Note: the PDK is modified. The flow below ran on IHP SG13G2 with a modified .lib file, in which the cells' delays, pin capacitances and power were randomly rescaled. The results are therefore not those of the original IHP SG13G2. The other PDK files (.lef, .gds, wire RC) are unchanged.

==> config.mk <==
export PLATFORM = ihp-sg13g2
export DESIGN_NAME = uart_char_rx
export DESIGN_NICKNAME = d
export VERILOG_FILES = /design/src/rtl/uart_char_rx.sv
export SDC_FILE = /design/constraint.sdc
export NUM_CORES = 1
export LEC_CHECK = 0
export BUFFER_PORTS_ARGS = -buffer_cell sg13g2_buf_4
export CORE_ASPECT_RATIO = 0.9
export CORE_MARGIN = 25
export CORE_UTILIZATION = 35
export DETAILED_ROUTE_END_ITERATION = 6
export LIB_FILES = /design/modified/sg13g2_stdcell_typ_1p20V_25C.lib
export PLACE_DENSITY = 0.58
export SYNTH_ARGS = -nofsm -noshare
export SYNTH_HDL_FRONTEND = slang
export SYNTH_SLANG_ARGS = --single-unit
==> constraint.sdc <==
create_clock -name clk -period 1.5 [get_ports clk]
set_input_delay 0.075 -clock clk [delete_from_list [all_inputs] [get_ports clk]]
set_output_delay 0.075 -clock clk [all_outputs]
set_load 0.03 [all_outputs]
==> src/rtl/uart_char_rx.sv <==
// 8N1 serial receiver: 2-FF synchronised rx, run-time bit period, mid-bit sampling,
// single-entry valid/ready output with framing-error and overrun pulses.
//
// state | meaning
// IDLE  | waiting for a 1->0 edge on the synchronised line
// START | counting to mid start bit; confirms start or rejects a glitch
// DATA  | sampling 8 data bits LSB first, one per bit period
// STOP  | sampling the stop bit; high completes the byte, low is a framing error
module uart_char_rx #(
   parameter int unsigned MIN_DIV = 4
) (
   input  logic        clk,
   input  logic        reset,
   input  logic        rx,
   input  logic [15:0] freq,
   input  logic        char_ready,
   output logic [7:0]  char,
   output logic        char_valid,
   output logic        frame_err,
   output logic        overrun,
   output logic        busy
);

   typedef enum logic [1:0] {IDLE, START, DATA, STOP} state_t;

   state_t      state, state_nxt;
   logic        rx_meta, rs, rs_prev;
   logic [15:0] div, div_nxt;
   logic [15:0] cnt, cnt_nxt;
   logic [2:0]  bitidx, bitidx_nxt;
   logic [7:0]  shift, shift_nxt;
   logic        done_q, done_nxt;
   logic        fe_nxt;
   logic        fall;
   logic [15:0] freq_clamped;
   logic [15:0] half_m1;
   logic [15:0] div_m1;

   assign fall         = rs_prev & ~rs;
   assign freq_clamped = (freq < 16'(MIN_DIV)) ? 16'(MIN_DIV) : freq;
   assign half_m1      = (div >> 1) - 16'd1;
   assign div_m1       = div - 16'd1;
   assign busy         = (state != IDLE);

   always_ff @(posedge clk or negedge reset) begin
      if (!reset) begin
         rx_meta <= 1'b1;
         rs      <= 1'b1;
         rs_prev <= 1'b1;
      end else begin
         rx_meta <= rx;
         rs      <= rx_meta;
         rs_prev <= rs;
      end
   end

   always_ff @(posedge clk or negedge reset) begin
      if (!reset) begin
         state     <= IDLE;
         div       <= 16'(MIN_DIV);
         cnt       <= 16'd0;
         bitidx    <= 3'd0;
         shift     <= 8'h00;
         done_q    <= 1'b0;
         frame_err <= 1'b0;
      end else begin
         state     <= state_nxt;
         div       <= div_nxt;
         cnt       <= cnt_nxt;
         bitidx    <= bitidx_nxt;
         shift     <= shift_nxt;
         done_q    <= done_nxt;
         frame_err <= fe_nxt;
      end
   end

   always_comb begin
      state_nxt  = state;
      div_nxt    = div;
      cnt_nxt    = cnt;
      bitidx_nxt = bitidx;
      shift_nxt  = shift;
      done_nxt   = 1'b0;
      fe_nxt     = 1'b0;
      case (state)
         IDLE: begin
            if (fall) begin
               div_nxt   = freq_clamped;
               cnt_nxt   = 16'd0;
               state_nxt = START;
            end
         end
         START: begin
            if (cnt == half_m1) begin
               cnt_nxt = 16'd0;
               if (!rs) begin
                  bitidx_nxt = 3'd0;
                  state_nxt  = DATA;
               end else begin
                  state_nxt = IDLE;
               end
            end else begin
               cnt_nxt = cnt + 16'd1;
            end
         end
         DATA: begin
            if (cnt == div_m1) begin
               shift_nxt[bitidx] = rs;
               cnt_nxt           = 16'd0;
               if (bitidx == 3'd7) state_nxt  = STOP;
               else                bitidx_nxt = bitidx + 3'd1;
            end else begin
               cnt_nxt = cnt + 16'd1;
            end
         end
         STOP: begin
            if (cnt == div_m1) begin
               cnt_nxt   = 16'd0;
               state_nxt = IDLE;
               if (rs) done_nxt = 1'b1;
               else    fe_nxt   = 1'b1;
            end else begin
               cnt_nxt = cnt + 16'd1;
            end
         end
         default: state_nxt = IDLE;
      endcase
   end

   // A completed byte lands one cycle after the stop sample; an unconsumed byte wins over it.
   always_ff @(posedge clk or negedge reset) begin
      if (!reset) begin
         char       <= 8'h00;
         char_valid <= 1'b0;
         overrun    <= 1'b0;
      end else begin
         overrun <= 1'b0;
         if (done_q) begin
            if (!char_valid || char_ready) begin
               char       <= shift;
               char_valid <= 1'b1;
            end else begin
               overrun <= 1'b1;
            end
         end else if (char_valid && char_ready) begin
            char_valid <= 1'b0;
         end
      end
   end

endmodule

==> ihp-sg13g2_excerpts/config.mk <==
# Excerpt of ihp-sg13g2/config.mk
# The design's config.mk overrides what is set with ?=.
export DONT_USE_CELLS += \
sg13g2_lgcp_1 \
sg13g2_sighold \
sg13g2_slgcp_1 \
sg13g2_dfrbp_2
export IO_PLACER_V ?= Metal2
export IO_PLACER_H ?= Metal3
export MIN_ROUTING_LAYER    ?= Metal2
export MAX_ROUTING_LAYER    ?= Metal5
==> ihp-sg13g2_excerpts/tech.lef <==
# Excerpt of ihp-sg13g2/lef/sg13g2_tech.lef
LAYER Metal2
  TYPE ROUTING ;
  DIRECTION VERTICAL ;
  PITCH 0.48 ;
  WIDTH 0.20 ;
END Metal2
LAYER Metal3
  TYPE ROUTING ;
  DIRECTION HORIZONTAL ;
  PITCH 0.42 ;
  WIDTH 0.20 ;
END Metal3
LAYER Metal4
  TYPE ROUTING ;
  DIRECTION VERTICAL ;
  PITCH 0.48 ;
  WIDTH 0.20 ;
END Metal4
LAYER Metal5
  TYPE ROUTING ;
  DIRECTION HORIZONTAL ;
  PITCH 0.42 ;
  WIDTH 0.20 ;
END Metal5
# Excerpt of ihp-sg13g2/lef/sg13g2_stdcell.lef
SITE CoreSite
  CLASS CORE ;
  SIZE 0.48 BY 3.78 ;
END CoreSite
==> ihp-sg13g2_excerpts/setRC.tcl <==
# Excerpt of ihp-sg13g2/setRC.tcl
# Resistance in kohm and capacitance in pF, per um of wire. Final timing uses extracted values instead.
set_layer_rc -layer Metal2 -resistance 2.53519E-03 -capacitance 1.69121E-04
set_layer_rc -layer Metal3 -resistance 1.54329E-03 -capacitance 1.82832E-04
set_layer_rc -layer Metal4 -resistance 6.31424E-04 -capacitance 1.66454E-04
set_layer_rc -layer Metal5 -resistance 6.84051E-04 -capacitance 8.57431E-05
set_wire_rc -signal -resistance 2.07259E-03 -capacitance 1.73072E-04
set_wire_rc -clock -resistance 2.48603E-03 -capacitance 1.44812E-04
==> ihp-sg13g2_excerpts/modified/cells.lib <==
/* modified .lib (not the original values) */
/* Excerpt of the modified library that the flow read. It holds, for a selection of cell families,
   the type with the most instances after synthesis of the first run. It also covers part of the
   worst setup path after layout of the first run. Some of that path's arcs have their delay table,
   with only the index points near the path's slews and loads. The other tables are samples, cut to
   their first index points. Other cells, attributes and tables are omitted. */
/* /design/modified/sg13g2_stdcell_typ_1p20V_25C.lib (modified) */
library (sg13g2_stdcell_typ_1p20V_25C) {
  delay_model : table_lookup;
  capacitive_load_unit (1,pf);
  leakage_power_unit : "1pW";
  time_unit : "1ns";
  voltage_unit : "1V";
  nom_voltage : 1.2;
  power_lut_template (POWER_7x7ds1) {
    variable_1 : input_transition_time;
    variable_2 : total_output_net_capacitance;
  }
  lu_table_template (TIMING_DELAY_7x7ds1) {
    variable_1 : input_net_transition;
    variable_2 : total_output_net_capacitance;
  }
  power_lut_template (passive_POWER_7x1ds1) {
    variable_1 : input_transition_time;
  }
  cell (sg13g2_a22oi_1) {
    area : 10.8486;
    cell_leakage_power : 59.712;
    pin (Y) {
      direction : "output";
      function : "!((A1*A2)+(B1*B2))";
      timing () {
        related_pin : "A1";
        timing_sense : negative_unate;
        timing_type : combinational;
        cell_rise (TIMING_DELAY_7x7ds1) {
          index_1 ("0.0186, 0.0966");
          index_2 ("0.001, 0.0234");
          values ( \
            "0.0567791, 0.194827", \
            "0.0861294, 0.229799" \
          );
        }
      }
    }
    pin (A1) {
      direction : "input";
      capacitance : 0.00273118;
    }
    pin (A2) {
      direction : "input";
      capacitance : 0.00272421;
    }
    pin (B1) {
      direction : "input";
      capacitance : 0.00267333;
    }
    pin (B2) {
      direction : "input";
      capacitance : 0.00265354;
    }
  }
  cell (sg13g2_and2_1) {
    area : 9.072;
    cell_leakage_power : 75.6855;
    pin (X) {
      direction : "output";
      function : "(A*B)";
      timing () {
        related_pin : "A";
        timing_sense : positive_unate;
        timing_type : combinational;
        cell_rise (TIMING_DELAY_7x7ds1) {
          index_1 ("0.0186, 0.0966");
          index_2 ("0.001, 0.0234");
          values ( \
            "0.053038, 0.108066", \
            "0.0787898, 0.134596" \
          );
        }
      }
    }
    pin (A) {
      direction : "input";
      capacitance : 0.00251713;
    }
    pin (B) {
      direction : "input";
      capacitance : 0.00251076;
    }
  }
  cell (sg13g2_buf_1) {
    area : 7.2576;
    cell_leakage_power : 50.7458;
    pin (X) {
      direction : "output";
      function : "A";
    }
    pin (A) {
      direction : "input";
      capacitance : 0.00233129;
    }
  }
  cell (sg13g2_buf_2) {
    area : 9.072;
    pin (X) {
      direction : "output";
      function : "A";
      timing () {
        related_pin : "A";
        timing_sense : positive_unate;
        timing_type : combinational;
        cell_rise (TIMING_DELAY_7x7ds1) {
          index_1 ("0.0186, 0.0966, 0.174");
          index_2 ("0.001, 0.0468, 0.078");
          values ( \
            "0.056629, 0.127464, 0.171667", \
            "0.0944435, 0.16637, 0.210524", \
            "0.11891, 0.192333, 0.236555" \
          );
        }
      }
    }
    pin (A) {
      direction : "input";
      capacitance : 0.00269784;
    }
  }
  cell (sg13g2_dfrbpq_1) {
    area : 48.9888;
    cell_leakage_power : 306.31;
    pin (Q) {
      direction : "output";
      function : "IQ";
      timing () {
        related_pin : "CLK";
        timing_sense : non_unate;
        timing_type : rising_edge;
        cell_fall (TIMING_DELAY_7x7ds1) {
          index_1 ("0.0186, 0.0966, 0.174");
          index_2 ("0.001, 0.0234");
          values ( \
            "0.107999, 0.146383", \
            "0.134326, 0.172797", \
            "0.152024, 0.190475" \
          );
        }
      }
    }
    pin (CLK) {
      direction : "input";
      capacitance : 0.00304665;
      internal_power () {
        rise_power (passive_POWER_7x1ds1) {
          index_1 ("0.0186, 0.0966, 0.174");
          values ( \
            "0.0115991, 0.0111935, 0.0112212" \
          );
        }
      }
    }
    pin (D) {
      direction : "input";
      capacitance : 0.00156158;
    }
    pin (RESET_B) {
      direction : "input";
      capacitance : 0.00559533;
    }
    ff (IQ,IQN) {
      clear : "RESET_B'";
      clocked_on : "CLK";
      next_state : "D";
    }
  }
  cell (sg13g2_inv_1) {
    area : 5.4432;
    cell_leakage_power : 40.322;
    pin (Y) {
      direction : "output";
      function : "!(A)";
      timing () {
        related_pin : "A";
        timing_sense : negative_unate;
        timing_type : combinational;
        cell_rise (TIMING_DELAY_7x7ds1) {
          index_1 ("0.0186, 0.0966");
          index_2 ("0.001, 0.0234, 0.039");
          values ( \
            "0.0232381, 0.0959335, 0.144795", \
            "0.0450117, 0.143938, 0.194746" \
          );
        }
      }
    }
    pin (A) {
      direction : "input";
      capacitance : 0.0026954;
    }
  }
  cell (sg13g2_mux2_1) {
    area : 18.144;
    cell_leakage_power : 160.12;
    pin (X) {
      direction : "output";
      function : "(!S*A0)+(S*A1)";
      timing () {
        related_pin : "A0";
        timing_sense : positive_unate;
        timing_type : combinational;
        cell_rise (TIMING_DELAY_7x7ds1) {
          index_1 ("0.0186, 0.0966");
          index_2 ("0.001, 0.0234, 0.039");
          values ( \
            "0.074652, 0.141382, 0.183326", \
            "0.108209, 0.175254, 0.217289" \
          );
        }
      }
      internal_power () {
        related_pin : "S";
        rise_power (POWER_7x7ds1) {
          index_1 ("0.0186, 0.0966, 0.174");
          index_2 ("0.001, 0.0234");
          values ( \
            "0.0127075, 0.0132403", \
            "0.0125796, 0.0130854", \
            "0.0125359, 0.0129426" \
          );
        }
      }
    }
    pin (A0) {
      direction : "input";
      capacitance : 0.00225225;
    }
    pin (A1) {
      direction : "input";
      capacitance : 0.00233653;
    }
    pin (S) {
      direction : "input";
      capacitance : 0.00409075;
    }
  }
  cell (sg13g2_nand2_1) {
    area : 7.2576;
    cell_leakage_power : 32.4982;
    pin (Y) {
      direction : "output";
      function : "!(A*B)";
    }
    pin (A) {
      direction : "input";
      capacitance : 0.00303023;
    }
    pin (B) {
      direction : "input";
      capacitance : 0.00312703;
    }
  }
  cell (sg13g2_nand4_1) {
    area : 10.8864;
    pin (Y) {
      direction : "output";
      function : "!(A*B*C*D)";
      timing () {
        related_pin : "B";
        timing_sense : negative_unate;
        timing_type : combinational;
        cell_fall (TIMING_DELAY_7x7ds1) {
          index_1 ("0.0186, 0.0966");
          index_2 ("0.001, 0.0234");
          values ( \
            "0.0562663, 0.196866", \
            "0.0767126, 0.222168" \
          );
        }
      }
    }
    pin (A) {
      direction : "input";
      capacitance : 0.00301458;
    }
    pin (B) {
      direction : "input";
      capacitance : 0.00316086;
    }
    pin (C) {
      direction : "input";
      capacitance : 0.00318052;
    }
    pin (D) {
      direction : "input";
      capacitance : 0.00314931;
    }
  }
  cell (sg13g2_nor3_1) {
    area : 9.072;
    cell_leakage_power : 52.2963;
    pin (Y) {
      direction : "output";
      function : "!(A+B+C)";
      timing () {
        related_pin : "A";
        timing_sense : negative_unate;
        timing_type : combinational;
        cell_fall (TIMING_DELAY_7x7ds1) {
          index_1 ("0.0186, 0.0966");
          index_2 ("0.001, 0.0234");
          values ( \
            "0.0172378, 0.0487938", \
            "0.0365835, 0.0779173" \
          );
        }
      }
    }
    pin (A) {
      direction : "input";
      capacitance : 0.0030712;
    }
    pin (B) {
      direction : "input";
      capacitance : 0.00308271;
    }
    pin (C) {
      direction : "input";
      capacitance : 0.00295674;
    }
  }
  cell (sg13g2_o21ai_1) {
    area : 9.072;
    cell_leakage_power : 91.1808;
    pin (Y) {
      direction : "output";
      function : "!((A1+A2)*B1)";
      timing () {
        related_pin : "A1";
        timing_sense : negative_unate;
        timing_type : combinational;
        cell_rise (TIMING_DELAY_7x7ds1) {
          index_1 ("0.0966, 0.174");
          index_2 ("0.001, 0.0234");
          values ( \
            "0.082953, 0.222748", \
            "0.0990791, 0.246876" \
          );
        }
      }
    }
    pin (A1) {
      direction : "input";
      capacitance : 0.0032704;
    }
    pin (A2) {
      direction : "input";
      capacitance : 0.00324038;
    }
    pin (B1) {
      direction : "input";
      capacitance : 0.00311334;
    }
  }
  cell (sg13g2_or3_1) {
    area : 12.7008;
    cell_leakage_power : 82.9076;
    pin (X) {
      direction : "output";
      function : "(A+B+C)";
    }
    pin (A) {
      direction : "input";
      capacitance : 0.00223104;
    }
    pin (B) {
      direction : "input";
      capacitance : 0.00217376;
    }
    pin (C) {
      direction : "input";
      capacitance : 0.00206665;
    }
  }
  cell (sg13g2_or4_1) {
    area : 14.5152;
    pin (X) {
      direction : "output";
      function : "(A+B+C+D)";
      timing () {
        related_pin : "A";
        timing_sense : positive_unate;
        timing_type : combinational;
        cell_fall (TIMING_DELAY_7x7ds1) {
          index_1 ("0.0186, 0.0966");
          index_2 ("0.001, 0.0234, 0.039");
          values ( \
            "0.177009, 0.259627, 0.298637", \
            "0.201884, 0.284483, 0.324176" \
          );
        }
      }
    }
    pin (A) {
      direction : "input";
      capacitance : 0.00222555;
    }
    pin (B) {
      direction : "input";
      capacitance : 0.00214755;
    }
    pin (C) {
      direction : "input";
      capacitance : 0.00211938;
    }
    pin (D) {
      direction : "input";
      capacitance : 0.00204877;
    }
  }
  cell (sg13g2_xnor2_1) {
    area : 14.5152;
    cell_leakage_power : 116.86;
    pin (Y) {
      direction : "output";
      function : "!(A^B)";
      timing () {
        related_pin : "A";
        timing_sense : non_unate;
        timing_type : combinational;
        cell_rise (TIMING_DELAY_7x7ds1) {
          index_1 ("0.0186, 0.0966, 0.174");
          index_2 ("0.001, 0.0234, 0.039");
          values ( \
            "0.0478686, 0.164045, 0.243185", \
            "0.0721053, 0.192353, 0.271814", \
            "0.0871615, 0.216803, 0.29695" \
          );
        }
      }
      internal_power () {
        related_pin : "B";
        rise_power (POWER_7x7ds1) {
          index_1 ("0.0186, 0.0966, 0.174");
          index_2 ("0.001, 0.0234");
          values ( \
            "0.00978423, 0.00974357", \
            "0.00936949, 0.0095634", \
            "0.00937635, 0.00958054" \
          );
        }
      }
    }
    pin (A) {
      direction : "input";
      capacitance : 0.00494718;
    }
    pin (B) {
      direction : "input";
      capacitance : 0.00447771;
    }
  }
}
# results with the modified .lib
# After elaboration in Yosys (flattened, before gate mapping)
# Cells that the tools add are included.
[totals]
regBits = 60
n_memories = 0
wordCells = 82
mem_bits_ro = 0
mem_bits_rw = 0
latchBits = 0
[op_classes]
n_eq_ne = 14
magnitude_cmp = 3
reduce_logical = 15
n_addsub = 4
shifts = 0
n_mux = 31
n_mul = 0
div = 0
bitwise_logic = 2
[op_table]
columns = ["op", "count"]
rows = [
  ["$mux 16", 4],
  ["$pmux 16 s3", 1],
  ["$eq 16x16->1", 2],
  ["$add 16x1->16 const B", 1],
  ["$lt 16x3->1 const B", 1],
  ["$sub 15x1->16 const B", 1],
  ["$sub 16x1->16 const B", 1],
  ["$ne 2x2->1 const B", 7],
  ["$mux 1", 12],
  ["$mux 2", 6],
  ["$mux 3", 4],
  ["$reduce_and 5->1", 2],
  ["$bwmux 8", 1],
  ["$pmux 2 s4", 1],
  ["$reduce_and 2->1", 4],
  ["$pmux 3 s2", 1],
  ["$reduce_bool 2->1", 3],
  ["$eq 2x2->1 const B", 2],
  ["$lt 3x4->1 const B", 1],
  ["$add 3x1->3 const B", 1],
  ["$demux 1 s3", 1],
  ["$eq 3x3->1 const B", 1],
  ["$ge 3x1->1 const B", 1],
  ["$eq 2x1->1 const B", 1],
  ["other kinds (8)", 9],
]

# Depth between registers and ports, before layout
# Gate-level depths: netlist of the first run.
[depth]
depth_word = 5
depth_mapped = 12
depth_no_buf = 7

# Worst setup path after synthesis of the first run
# Ideal clock, no wire load.
[synth_path]
path_type = "reg-to-reg"
start = "register div[3]"
end = "register shift[1]"
arrival_time_ns = 1.303
setup_time_ns = 0.085
path_stages_with_launch = 10
period_less_slack_ns = 1.389
path_buffers = 2
slack_ns = 0.111
cell_sequence = "dfrbpq_1 -> buf_8 -> or4_1 -> nor4_2 -> a21oi_2 -> or2_1 -> or4_1 -> buf_4 -> nor4_1 -> mux2_1"
[synth_via]
elab_chain_len = 3
[synth_rtl]
columns = ["item", "line_no", "source"]
rows = [
  ["start: declaration", "28", "logic [15:0] div, div_nxt;"],
  ["start signal: assignment", "60", "div <= 16'(MIN_DIV);"],
  ["start signal: assignment", "68", "div <= div_nxt;"],
  ["$sub 16x1->16", "42", "assign div_m1 = div - 16'd1;"],
  ["$eq 16x16->1", "107", "if (cnt == div_m1) begin"],
  ["$reduce_and 2->1 (no source line)", "-", ""],
  ["end signal: assignment", "71", "shift <= shift_nxt;"],
  ["end: declaration", "31", "logic [7:0] shift, shift_nxt;"],
]
# Every way passes these cells.
# A chain may end at the register's enable or synchronous reset.

# Worst setup path after layout of the first run
[layout_path]
start = "register div[7]"
end = "register cnt[5]"
[layout_via]
elab_chain_len = 4
elab_cells_between_ends = 7
cone_classes = "add/sub: 2; eq/ne: 2; mux: 3"
[layout_rtl]
columns = ["item", "line_no", "source"]
rows = [
  ["$sub 16x1->16 / $sub 15x1->16 (equally long branches)", "42, 41", ""],
  ["$eq 16x16->1 (on tied branches)", "107, 117, 94", ""],
  ["$mux 16 (on tied branches)", "107, 117, 94", ""],
  ["$pmux 16 s3 (*)", "85", "case (state)"],
  ["end signal: assignment", "69", "cnt <= cnt_nxt;"],
  ["end: declaration", "29", "logic [15:0] cnt, cnt_nxt;"],
]
# Every way passes the cells marked *; elsewhere a longest branch is shown, timed or not.

# The excerpt's cells in the synthesized netlist of the first run
[synth_cell_usage]
columns = ["cell_type", "count", "area_um2"]
rows = [
  ["dfrbpq_1", 60, 2939.3],
  ["mux2_1", 41, 743.9],
  ["xnor2_1", 27, 391.9],
  ["inv_1", 22, 119.8],
  ["buf_1", 21, 152.4],
  ["nor3_1", 20, 181.4],
  ["nand2_1", 17, 123.4],
  ["nand4_1", 10, 108.9],
  ["o21ai_1", 10, 90.7],
  ["a22oi_1", 9, 97.6],
  ["or3_1", 8, 101.6],
  ["and2_1", 8, 72.6],
  ["buf_2", 6, 54.4],
  ["or4_1", 5, 72.6],
  ["types not in the excerpt (20)", 144, 1705.5],
  ["total", 408, 6956.1],
]

# Worst setup path after layout of the first run, arc by arc
# Loads are pin plus wire capacitance. Wire resistance can move a delay away from a plain table lookup.
[layout_path_start]
path_type = "reg-to-reg"
launch_clock_arrival_ns = 0.2938
[layout_arcs]
columns = ["cell_type", "arc", "edge_in_out", "input_wire_delay_ns", "input_transition_ns", "load_cap_pF", "cell_delay_ns"]
rows = [
  ["dfrbpq_1", "CLK->Q", "rise->fall", 0.0000, 0.0275, 0.0132, 0.1319],
  ["or4_1", "A->X", "fall->fall", 0.0001, 0.0341, 0.0166, 0.2392],
  ["nor4_2", "B->Y", "fall->rise", 0.0003, 0.0825, 0.0165, 0.1366],
  ["buf_2", "A->X", "rise->rise", 0.0002, 0.1210, 0.0120, 0.1195],
  ["nand4_1", "B->Y", "rise->fall", 0.0001, 0.0393, 0.0037, 0.0788],
  ["nand3b_1", "B->Y", "fall->rise", 0.0000, 0.0768, 0.0210, 0.0925],
  ["nand4_1", "B->Y", "rise->fall", 0.0005, 0.0843, 0.0081, 0.1191],
  ["o21ai_1", "A1->Y", "fall->rise", 0.0001, 0.1060, 0.0173, 0.1870],
  ["buf_8", "A->X", "rise->rise", 0.0002, 0.1751, 0.0396, 0.1355],
  ["buf_2", "A->X", "rise->rise", 0.0001, 0.0391, 0.0088, 0.0786],
  ["nor3_1", "A->Y", "rise->fall", 0.0001, 0.0302, 0.0028, 0.0228],
]
[layout_path_end]
arrival_time_ns = 1.6371
required_time_ns = 1.7169
slack_ns = 0.0798

# results with the modified .lib
==> results of run 1 <==
==> critical path: cells and delay by family (launching register included) <==
kind,cells,cell delay (ns)
AOI/OAI and AO/OA,1,0.19
buffers and inverters,3,0.34
DFF,1,0.13
and+or+nand+nor,6,0.69
==> cell families (layout without fill, tap and decap cells) <==
kind of cell	after synthesis	count (layout)	synth area share [%]
AND/OR/NAND/NOR	175	175	26.16
flip-flops	60	60	42.26
buffers and inverters	57	134	7.330
multiplexers	41	41	10.69
XOR/XNOR	39	39	8.138
AO/OA/AOI/OAI	36	36	5.421
==> area by class of cell <==
cell class | instances | area [µm²] | area share (%)
multi-input combinational | 291 | 3583 | 41.81
sequential | 60 | 2941 | 34.31
timing repair buffer | 91 | 1156 | 13.48
clock buffer | 17 | 749.3 | 8.743
inverter | 22 | 119.8 | 1.397
clock inverter | 4 | 21.77 | 0.2540
==> per-layer routing <==
metal / track usage, % / part of all wire [%]
Metal2: 12.52 / 51
Metal3: 8.575 / 46
Metal4: 0.01216 / 3.1
Metal5: 0 / 0
==> stage by stage <==
| step | hold WS [ns] | total power, W |
|---|---|---|
| CTS | 0.01201 | 0.005871 |
| detailed placement | 0.1295 | 0.003623 |
| floorplan | 0.1182 | 0.003429 |
| global route | 0.02709 | 0.006094 |
| global placement | 0.1282 | 0.003607 |
| finish | 0.02493 | 0.005860 |
==> registers in the layout (all words and copies together), names as in the netlist <==
register	count
bitidx	3
char	8
char_valid	1
cnt	16
div	16
done_q	1
frame_err	1
overrun	1
rs	1
rs_prev	1
rx_meta	1
shift	8
state	2
==> power by group through the flow <==
stage	clock, W	sequential [W]	combinational, W
2_1_floorplan	0	0.00257	0.000855
3_3_place_gp	0	0.00269	0.000916
3_5_place_dp	0	0.00269	0.000929
4_1_cts	0.00223	0.00267	0.000963
5_1_grt	0.00230	0.00270	0.00109
6_report	0.00219	0.00268	0.000990
==> placed cells by master, fill, tap and decap left out, types with 4 or more instances in the layout <==
master and instances:
a21o_1 5, a21oi_1 7, a22oi_1 9, and2_1 8, buf_1 30, buf_16 17, buf_2 7, buf_4 32
buf_8 4, dfrbpq_1 59, dlygate4sd3_1 18, inv_1 26, mux2_1 41, nand2_1 17, nand2b_1 11, nand3_1 13
nand3b_1 8, nand4_1 10, nor2_1 17, nor2b_1 12, nor3_1 20, nor3_2 9, nor4_1 13, nor4_2 10
o21ai_1 10, or2_1 5, or3_1 8, or4_1 4, xnor2_1 27, xor2_1 12
==> final timing paths <==
path | startpoint | slack [ns] | cells after the start | end
max | div[7] | 0.08 | 10 | cnt[5]
max reg2reg | div[7] | 0.08 | 10 | cnt[5]
max in group asynchronous | reset | 0.66 | 4 | div[7]
min reg2reg | rx_meta | 0.13 | 0 | rs
min in group asynchronous | reset | 0.32 | 2 | cnt[13]
min | freq[2] | 0.02 | 4 | div[2]
==> what timing repair did <==
action	4_1_cts	5_1_grt
hold buffers	18	0
endpoints found under the hold margin	19	0
setup buffers	0	6
gates resized for setup	0	16
setup endpoints to repair	0	24
==> summary.md, run 1 <==
| Metric | Value |
|---|---|
| Metal4 Wirelength | 421 µm |
| Final worst setup slack | 0.07984 ns |
| Die Span X | 198.6 µm |
| CTS H-tree depth | 4 |
| Ports | 32 |
| Routed len/inst | 27.66 µm |
| CTS Buf Count | 17 |
| Placed Cells | 440 |
| First-pass GRT wire length | 21.37 mm |
| Arr. time, crit path | 1.64 ns |
| Worst Tran Pin Value | 0.2835 ns |
| GRT Total Usage | 5.175% |
| Max IR drop VDD | between 8 and 9 mV |
| Synthesis warning total | 1 |
| Critical path cell sequence | or4_1 -> nor4_2 -> buf_2 -> nand4_1 -> nand3b_1 -> nand4_1 -> o21ai_1 -> buf_8 -> buf_2 -> nor3_1 |
| Diodes inserted | 0 |
| Slew Limit Fails | 0 |
| Synthesized area per cell | 17.05 µm² |
| Total grt overflow | 0 |
| Pins over their fanout limit | 1 |
| Final core occ | 45.11% |
| Final period utilization | 94.68% |
| Part of the power in registers | 45.7% |
| Synth Register Bits | 60 |
| # fillers | 1133 |
| Synth top area share | a little over two fifths |
| Finished Cell Area | 8571 µm² |
| Core Area | around 19000 µm² |
| P_leak | about 510 nW |
| Max-capacitance violation count | 0 |
| Power Density | 683.7 nW/µm² |
| Post-DP Area | about 7400 µm² |
| Clock-pin slew on the worst setup and hold paths | 0.03 ns |
| Internal | ~0.0046 W |
| F_max | 0.7041 GHz |
| Initial antenna violation count | 0 |
| Worst rel slew slack | 88.69% |
| CTS tree | built |
| Final hold violation count | 0 |
| DRT Pass-1 Iters | 4 |
| Main synth FF type | dfrbpq_1 |
| Post-Route WL | 13.42 mm |
| WL Metal3 | 6.173 mm |
| Fin Clk Skew | 0.004604 ns |
| Full die area | 36490 µm² |
| Latest clock arrival within the worst-skew pair | 0.30 ns |
| Nets@finish | 503 |
| Via-to-Cell Ratio | between 6 and 7 |
| Synth top area cells | dfrbpq_1 (42%), mux2_1 (11%), xnor2_1 (5.6%) |
| N_taps | 0 |
| Mapped Cells | ~400 |
| CP Max Fanout | 4 |
| Vias in the first global route | about 3300 |
| Port Buffers | 31 |
| 1st-iter DRT viols | about 170 |
| Worst min path class | in2reg |
| Hpwl dp | 10.33 mm |
| Share of layout cells above drive strength 1 | 17.94% |
| Die H | between 150 and 200 µm |
| Synth area leader | dfrbpq_1 |
| Synth cell types | 34 |
| Clock Path Buffers | 2 |
| Fin Setup TNS | 0 ns |
| Critical path class | reg2reg |
| Row cnt | 34 |
| Failing checks | max-fanout violations |
| Non-Filler Instances | 485 |
| Pre-CTS WS | 0.04773 ns |
| P_sw | 0.001243 W |
| Clk root buf | buf_8 |
| Commonest cells in the netlist | dfrbpq_1 (60), mux2_1 (41), xnor2_1 (27) |
| Final GP Congestion | 0.4881 |
| Clock Power Share | between 30% and 40% |
| Register area share after synthesis | 42.26% |
| Critical Path Slowest Stage Cell | or4_1 |
| Count leader, synth | dfrbpq_1 |
| Switching share of power | 21.22% |
| Area Growth Syn to Fin | 23.21% |
| CP max stage delay | 0.24 ns |
| Crit. End Element | flop |
| Clock Sinks | 60 |
| Final setup vio count | 0 |
| Largest net degree at the start of global routing | 17 |
| DRC Markers | 0 |
| Vias | 3103 |
| Outcome | complete, but fails checks |
| Fin crit period | 1.420 ns |
| Antenna Violating Nets Remaining | 0 |
| Setup repair after global routing missed its margin | yes |
| Wire length on Metal2 | 6.821 mm |
| Netlist Area Pre-Place | 6956 µm² |
| Starting Density | a little over a third |
| Worst path required time | 1.72 ns |
| Mapped Nets | 428 |
| Setup crit start kind | flop |
| Combinational power share | 16.9% |
Note: power is estimated with default switching activity, not from simulation.
==> inputs of run 2 (changes only) <==
Settings changed: ABC_AREA set to 1.
# results with the modified .lib
==> summary.md, run 2 <==
| Metric | Value |
|---|---|
| Delay-heaviest family, CP | simple AND/OR/NAND/NOR gates |
| Synth area leader | dfrbpq_1 |
| Mapped Cells | 510 (+25%) |
| Finished Cell Area | 8693 µm² (+1.4%) |
| Ports | 32 (unchanged) |
| Max-capacitance violation count | 0 (unchanged) |
| Pins over their fanout limit | 1 (unchanged) |
| Outcome | complete, but fails checks |
| Top Registers | cnt (16), div (16) |
| Latest clock arrival within the worst-skew pair | 0.30 ns (about the same) |
| Max IR drop VDD | 13.60 mV (+55%) |
| Most used cell, CP | nor2_1 |
| DRT Pass-1 Iters | 4 (unchanged) |
| CTS H-tree depth | 4 (unchanged) |
| Share of layout cells above drive strength 1 | 17.89% (-0.052 points) |
| Vias in the first global route | 3442 (+4.7%) |
| Commonest non-fill, non-tap cell in the layout | nor2_1 |
| Synthesis warning total | 1 (unchanged) |
| Most frequent cells in the layout | nor2_1 (174), dfrbpq_1 (57), inv_1 (55) |
| CP Max Fanout | 8 (+4) |
| Setup crit start kind | flop |
| Post-DP Area | 7366 µm² (+0.15%) |
| Post-Route WL | 13.37 mm (-0.38%) |
| 1st-iter DRT viols | 147 (-13%) |
| Synth Register Bits | 60 (unchanged) |
| Crit. End Element | flop |
| Critical path cell sequence | inv_8 -> nor4_2 -> nand2_2 -> nor3_2 -> buf_1 -> nor2_1 -> nor2_1 -> nor2_1 -> nor2_1 -> nor2b_1 -> nand2_1 -> nor2b_1 -> nand2_1 -> nor2b_1 -> nand2_1 -> nor2_2 -> nor2b_2 -> nor2_2 -> nand2_2 -> inv_8 -> buf_1 -> nor3_2 |
| First-pass GRT wire length | 21.18 mm (-0.88%) |
| Final GP Congestion | 0.4576 (-6.2%) |
| Register area share after synthesis | 42.91% (+0.66 points) |
| DRC Markers | 0 (unchanged) |
| Row cnt | 34 (unchanged) |
| Total grt overflow | 0 (unchanged) |
| Fin Clk Skew | 0.01222 ns (+0.007615 ns) |
| Worst path required time | 1.72 ns (about the same) |
| Vias | 3484 (+12%) |
| Routed len/inst | 21.73 µm (-21%) |
| Synth top area share | 42.91% (+0.66 points) |
| Final period utilization | 93.49% (-1.2 points) |
| Worst rel slew slack | 83.06% (-5.6 points) |
| Final hold violation count | 0 (unchanged) |
| Port Buffers | 31 (unchanged) |
| Register area | 2945 µm² (+0.12%) |
| Arr. time, crit path | 1.62 ns (-0.02 ns) |
| Commonest cells in the netlist | nor2_1 (177), dfrbpq_1 (60), inv_1 (52), nor3_1 (52), nand2_1 (46) |
| Die H | 182.7 µm (-0.56%) |
| Starting Density | 36.28% (-0.33 points) |
| Failing checks | max-fanout violations |
| Clk root buf | buf_8 |
| Multi-input gate area | 3500 µm² (-2.3%) |
| Critical path class | reg2reg |
| Worst Tran Pin Value | 0.4247 ns (+0.1412 ns) |
| Synthesized area per cell | 13.43 µm² (-21%) |
| Full die area | 36080 µm² (-1.1%) |
| Diodes inserted | 0 (unchanged) |
| Netlist Area Pre-Place | 6849 µm² (-1.5%) |
| Power Density | 829.8 nW/µm² (+21%) |
| Fin crit period | 1.402 ns (-0.01783 ns) |
| CTS Buf Count | 17 (unchanged) |
| F_max | 0.7131 GHz (+1.3%) |
| GRT Total Usage | 5.113% (-0.062 points) |
| Critical Path Slowest Stage Cell | dfrbpq_2 |
| Slew Limit Fails | 0 (unchanged) |
| Final setup vio count | 0 (unchanged) |
| Core Area | 18880 µm² (-0.65%) |
| Initial antenna violation count | 0 (unchanged) |
| # fillers | 1165 (+2.8%) |
| Hpwl dp | 10.03 mm (-3.0%) |
| Nets@finish | 633 (+26%) |
| Clock Path Buffers | 2 (unchanged) |
| CP max stage delay | 0.15 ns (-0.09 ns) |
| Synth top area cells | dfrbpq_1 (43%), nor2_1 (19%), nor3_1 (6.9%) |
| Synth cell types | 27 (-21%) |
| Main synth FF type | dfrbpq_1 |
| Clock-pin slew on the worst setup and hold paths | 0.03 ns (about the same) |
| N_taps | 0 (unchanged) |
| Area Growth Syn to Fin | 26.91% |
| Placed Cells | 556 (+26%) |
| Die Span X | 197.5 µm (-0.58%) |
| Antenna Violating Nets Remaining | 0 (unchanged) |
| CTS tree | built |
| Via-to-Cell Ratio | 5.665 (-11%) |
| Worst min path class | reg2reg |
| Non-Filler Instances | 615 (+27%) |
| Largest net degree at the start of global routing | 17 (unchanged) |
| Setup repair after global routing missed its margin | yes |
| Clock Sinks | 60 (unchanged) |
| Count leader, synth | nor2_1 |
| CP Buf/Inv Count | 4 (+1) |
| P_leak | 491.5 nW (-4.2%) |
| Mapped Nets | 530 (+24%) |
run 2: cell types whose count changed after synthesis, sizes merged, moves of 10 or more:
cell	previous run	this run
mux2	41	8
nand2	17	52
xor2	12	1
nor3	29	67
buf	35	10
nor2	18	186
xnor2	27	7
inv	22	55
o21ai	10	20
run 2: area by class of cell:
type / instances / share of cell area, %
clock inverters: 4 / 0.2505
clock buffers: 17 / 8.620
repair buffers: 94 / 13.21
inverters: 55 / 3.778
flip-flops and latches: 60 / 33.88
multi-input cells: 385 / 40.26
run 2: kinds of logic (layout without fill, tap and decap cells):
family | after synthesis | count (layout) | synth area share [%]
xor gates and xnor gates | 8 | 8 | 1.695
AOI/OAI and AO/OA | 24 | 24 | 3.179
muxes | 8 | 8 | 2.119
buffers and inverters | 65 | 170 | 6.887
DFF | 60 | 60 | 42.91
and+or+nand+nor | 345 | 345 | 43.21
run 2: worst register-to-register path, stage by stage (launching register included):
cell      delay [ns]
dfrbpq_2        0.15
inv_8           0.04
nor4_2          0.09
nand2_2         0.08
nor3_2          0.10
buf_1           0.09
nor2_1          0.03
nor2_1          0.03
nor2_1          0.02
nor2_1          0.04
nor2b_1         0.06
nand2_1         0.04
nor2b_1         0.05
nand2_1         0.04
nor2b_1         0.04
nand2_1         0.05
nor2_2          0.05
nor2b_2         0.03
nor2_2          0.05
nand2_2         0.08
inv_8           0.07
buf_1           0.08
nor3_2          0.02
run 2: path summary, 6_finish.rpt:
check	from	to	slack (ns)	depth (start not counted)
max in group asynchronous	reset	div[1]	0.63	4
worst min-delay path	rx_meta	rs	0.13	0
worst min register to register	rx_meta	rs	0.13	0
min in group asynchronous	reset	cnt[8]	0.32	2
worst max-delay path	div[2]	cnt[8]	0.1	22
worst max register to register	div[2]	cnt[8]	0.1	22
run 2: where the power goes:
| part | switching, W | internal, W | total (W) |
|---|---|---|---|
| sequential | 0.000245 | 0.00272 | 0.00296 |
| clock | 0.000622 | 0.00155 | 0.00218 |
| combinational | 0.00113 | 0.000943 | 0.00207 |
| total | 0.00200 | 0.00521 | 0.00721 |
run 2: metal layers:
| layer | global-route usage, % | vias up | routed length [µm] |
|---|---|---|---|
| Metal5 | 0 | - | 0 |
| Metal4 | 0.07339 | 0 | 573 |
| Metal2 | 13.70 | 1511 | 7439 |
| Metal3 | 7.387 | 82 | 5352 |
| Metal1 | - | 1891 | - |
run 2: repair_timing:
action                                 in CTS  in global routing
endpoints found under the hold margin      21                  0
setup endpoints to repair                   8                 29
setup buffers                               1                 18
pin swaps                                   1                 11
resized for setup                           2                 18
hold buffers                               19                  0
run 2: metrics by stage:
step           hold slack (ns)  setup TNS [ns]  total power (W)  util, %  worst slack [ns]
2_1_floorplan           0.1133               0         0.004461        -            0.1764
4_1_cts                 0.1336               0         0.007069    44.85           0.01697
3_3_place_gp            0.1279        -0.02966         0.004780    39.02         -0.006024
3_5_place_dp            0.1282         -0.2594         0.004814    39.02          -0.03490
5_1_grt                 0.1346         -0.3062         0.007617    46.05          -0.04111
6_report                0.1334               0         0.007213    46.05           0.09767
==> inputs of run 3 (changes only) <==
Settings changed: CORE_MARGIN 25 to not set, CORE_UTILIZATION 35 to 55, PLACE_DENSITY 0.58 to 0.83.
# results with the modified .lib
==> summary.md, run 3 (synthesis results as in run 2) <==
| Metric | Value |
|---|---|
| DRC Markers | 0 (unchanged) |
| Port Buffers | 31 (unchanged) |
| Clock-pin slew on the worst setup and hold paths | 0.03 ns (about the same) |
| P_leak | 186.6 nW (-62%) |
| Ports | 32 (unchanged) |
| Outcome | complete, but fails checks |
| F_max | 0.6714 GHz (-5.9%) |
| Power Density | 767.3 nW/µm² (-7.5%) |
| Core Area | 11950 µm² (-37%) |
| Initial antenna violation count | 0 (unchanged) |
| Worst rel slew slack | 82.69% (-0.38 points) |
| Setup crit start kind | flop |
| Via-to-Cell Ratio | 6.061 (+7.0%) |
| Commonest non-fill, non-tap cell in the layout | nor2_1 |
| First-pass GRT wire length | 22.20 mm (+4.8%) |
| Final GP Congestion | 0.4637 (+1.3%) |
| Fin Setup TNS | 0 ns (unchanged) |
| Row cnt | 27 (-21%) |
| Placed Cells | 563 (+1.3%) |
| Setup repair after global routing missed its margin | yes |
| N_taps | 0 (unchanged) |
| Clk root buf | buf_4 |
| Pins over their fanout limit | 1 (unchanged) |
| CP Max Fanout | 7 (-1) |
| Worst Tran Pin Value | 0.4341 ns (+0.009425 ns) |
| Full die area | 21500 µm² (-40%) |
| R2R Path Start | div[2] |
| Critical path class | reg2reg |
| CTS Buf Count | 17 (unchanged) |
| Nets@finish | 642 (+1.4%) |
| Antenna Violating Nets Remaining | 0 (unchanged) |
| Share of layout cells above drive strength 1 | 18.59% (+0.70 points) |
| Starting Density | 57.30% (+21 points) |
| CTS tree | built |
| Crit. End Element | flop |
| Worst path required time | 1.76 ns (+0.04 ns) |
| Failing checks | max-fanout violations |
| Max-capacitance violation count | 0 (unchanged) |
| Die H | 140.9 µm (-23%) |
| Most frequent cells in the layout | nor2_1 (167), dfrbpq_1 (57), inv_1 (56) |
| Slew Limit Fails | 0 (unchanged) |
| Hpwl dp | 9.880 mm (-1.5%) |
| 1st-iter DRT viols | 342 (+130%) |
| Total grt overflow | 0 (unchanged) |
| # fillers | 542 (-53%) |
| Post-Route WL | 13.97 mm (+4.5%) |
| Area Growth Syn to Fin | 23.18% |
| Diodes inserted | 0 (unchanged) |
| Final period utilization | 99.30% (+5.8 points) |
| Final setup vio count | 0 (unchanged) |
| Non-Filler Instances | 624 (+1.5%) |
| DRT Pass-1 Iters | 4 (unchanged) |
| Final Power | 0.006474 W (-10%) |
| R2R setup slack | 0.01 ns (-0.09 ns) |
| Worst r2r dst | cnt[8] |
| GRT Total Usage | 8.979% (+3.9 points) |
| Routed len/inst | 22.38 µm (+3.0%) |
| Vias in the first global route | 3611 (+4.9%) |
| Arr. time, crit path | 1.75 ns (+0.13 ns) |
| Top Registers | cnt (16), div (16) |
| Die Span X | 152.6 µm (-23%) |
| Latest clock arrival within the worst-skew pair | 0.34 ns (+0.04 ns) |
| Clock Sinks | 60 (unchanged) |
| CTS H-tree depth | 4 (unchanged) |
| Clock Path Buffers | 2 (unchanged) |
| Largest net degree at the start of global routing | 17 (unchanged) |
| Fin crit period | 1.490 ns (+0.08720 ns) |
| Final hold violation count | 0 (unchanged) |
| Max IR drop VDD | 8.895 mV (-35%) |
| R2R cell count | 19 (-14%) |
| Fin Clk Skew | 0.005105 ns (-0.007114 ns) |
| Worst min path class | in2async |
| Vias | 3782 (+8.6%) |
-- run 3: changes by cell type in the layout (fill, tap and decap cells not counted), sizes merged --
cell and change:
buf +10, dlygate4sd3 -1
-- run 3: how the worst max path moves through the flow --
stage / startpoint / end / depth (start not counted)
after floorplan: div[1] / cnt[14] / 17
after global placement: div[2] / cnt[1] / 19
after detailed placement: div[2] / cnt[1] / 19
after CTS: div[2] / cnt[1] / 19
after global routing: div[2] / cnt[8] / 19
final: div[2] / cnt[8] / 19
-- run 3: metrics by stage --
stage | util (%) | instance area [µm²] | setup WS [ns] | hold WS [ns]
global placement | 61.85 | 7394 | 0.05813 | 0.1289
floorplan | - | 6849 | 0.1764 | 0.1133
CTS | 67.77 | 8101 | 0.005477 | 0.08046
global route | 70.58 | 8437 | -0.1154 | 0.07207
detailed placement | 61.85 | 7394 | 0.01332 | 0.1304
finish | 70.58 | 8437 | 0.01047 | 0.08105
-- run 3: power breakdown --
| group | total [W] | switching [W] | internal [W] |
|---|---|---|---|
| combinational | 0.00220 | 0.00119 | 0.00101 |
| clock | 0.00129 | 0.000504 | 0.000787 |
| sequential | 0.00298 | 0.000267 | 0.00271 |
| total | 0.00647 | 0.00196 | 0.00451 |
-- run 3: worst max-delay path, stage by stage, from the launching register on --
cell	delay, ns
dfrbpq_2	0.16
inv_8	0.04
nor4_2	0.12
nand2_2	0.10
nor4_2	0.13
nand3_1	0.08
buf_4	0.10
nor3_2	0.09
nand2_2	0.06
nor2_2	0.05
nand2_1	0.04
nand2_1	0.04
nand2_2	0.04
nor2_2	0.04
nor2b_2	0.02
nor2_2	0.04
nand2_2	0.08
inv_8	0.05
buf_1	0.09
nor3_2	0.02
-- run 3: repair_timing --
item | CTS | global route
hold buffers | 18 | 0
gates resized for setup | 0 | 29
endpoints found under the hold margin | 19 | 0
setup endpoints to repair | 0 | 28
setup buffers | 0 | 22
-- run 3: layer usage --
layer,wire [µm],up-vias,global-route usage [%]
Metal5,17,-,0
Metal4,810,2,0.1962
Metal3,5453,131,12.84
Metal2,7686,1730,24.53
Metal1,-,1919,-
-- run 3: cell type report --
| type | count | area, µm² | share of cell area [%] |
|---|---|---|---|
| multi-input cells | 385 | 3529 | 41.83 |
| flip-flops and latches | 60 | 2945 | 34.90 |
| repair buffers | 103 | 1223 | 14.49 |
| clock buffers | 17 | 391.9 | 4.645 |
| inverters | 55 | 326.6 | 3.871 |
| clock inverters | 4 | 21.77 | 0.2581 |
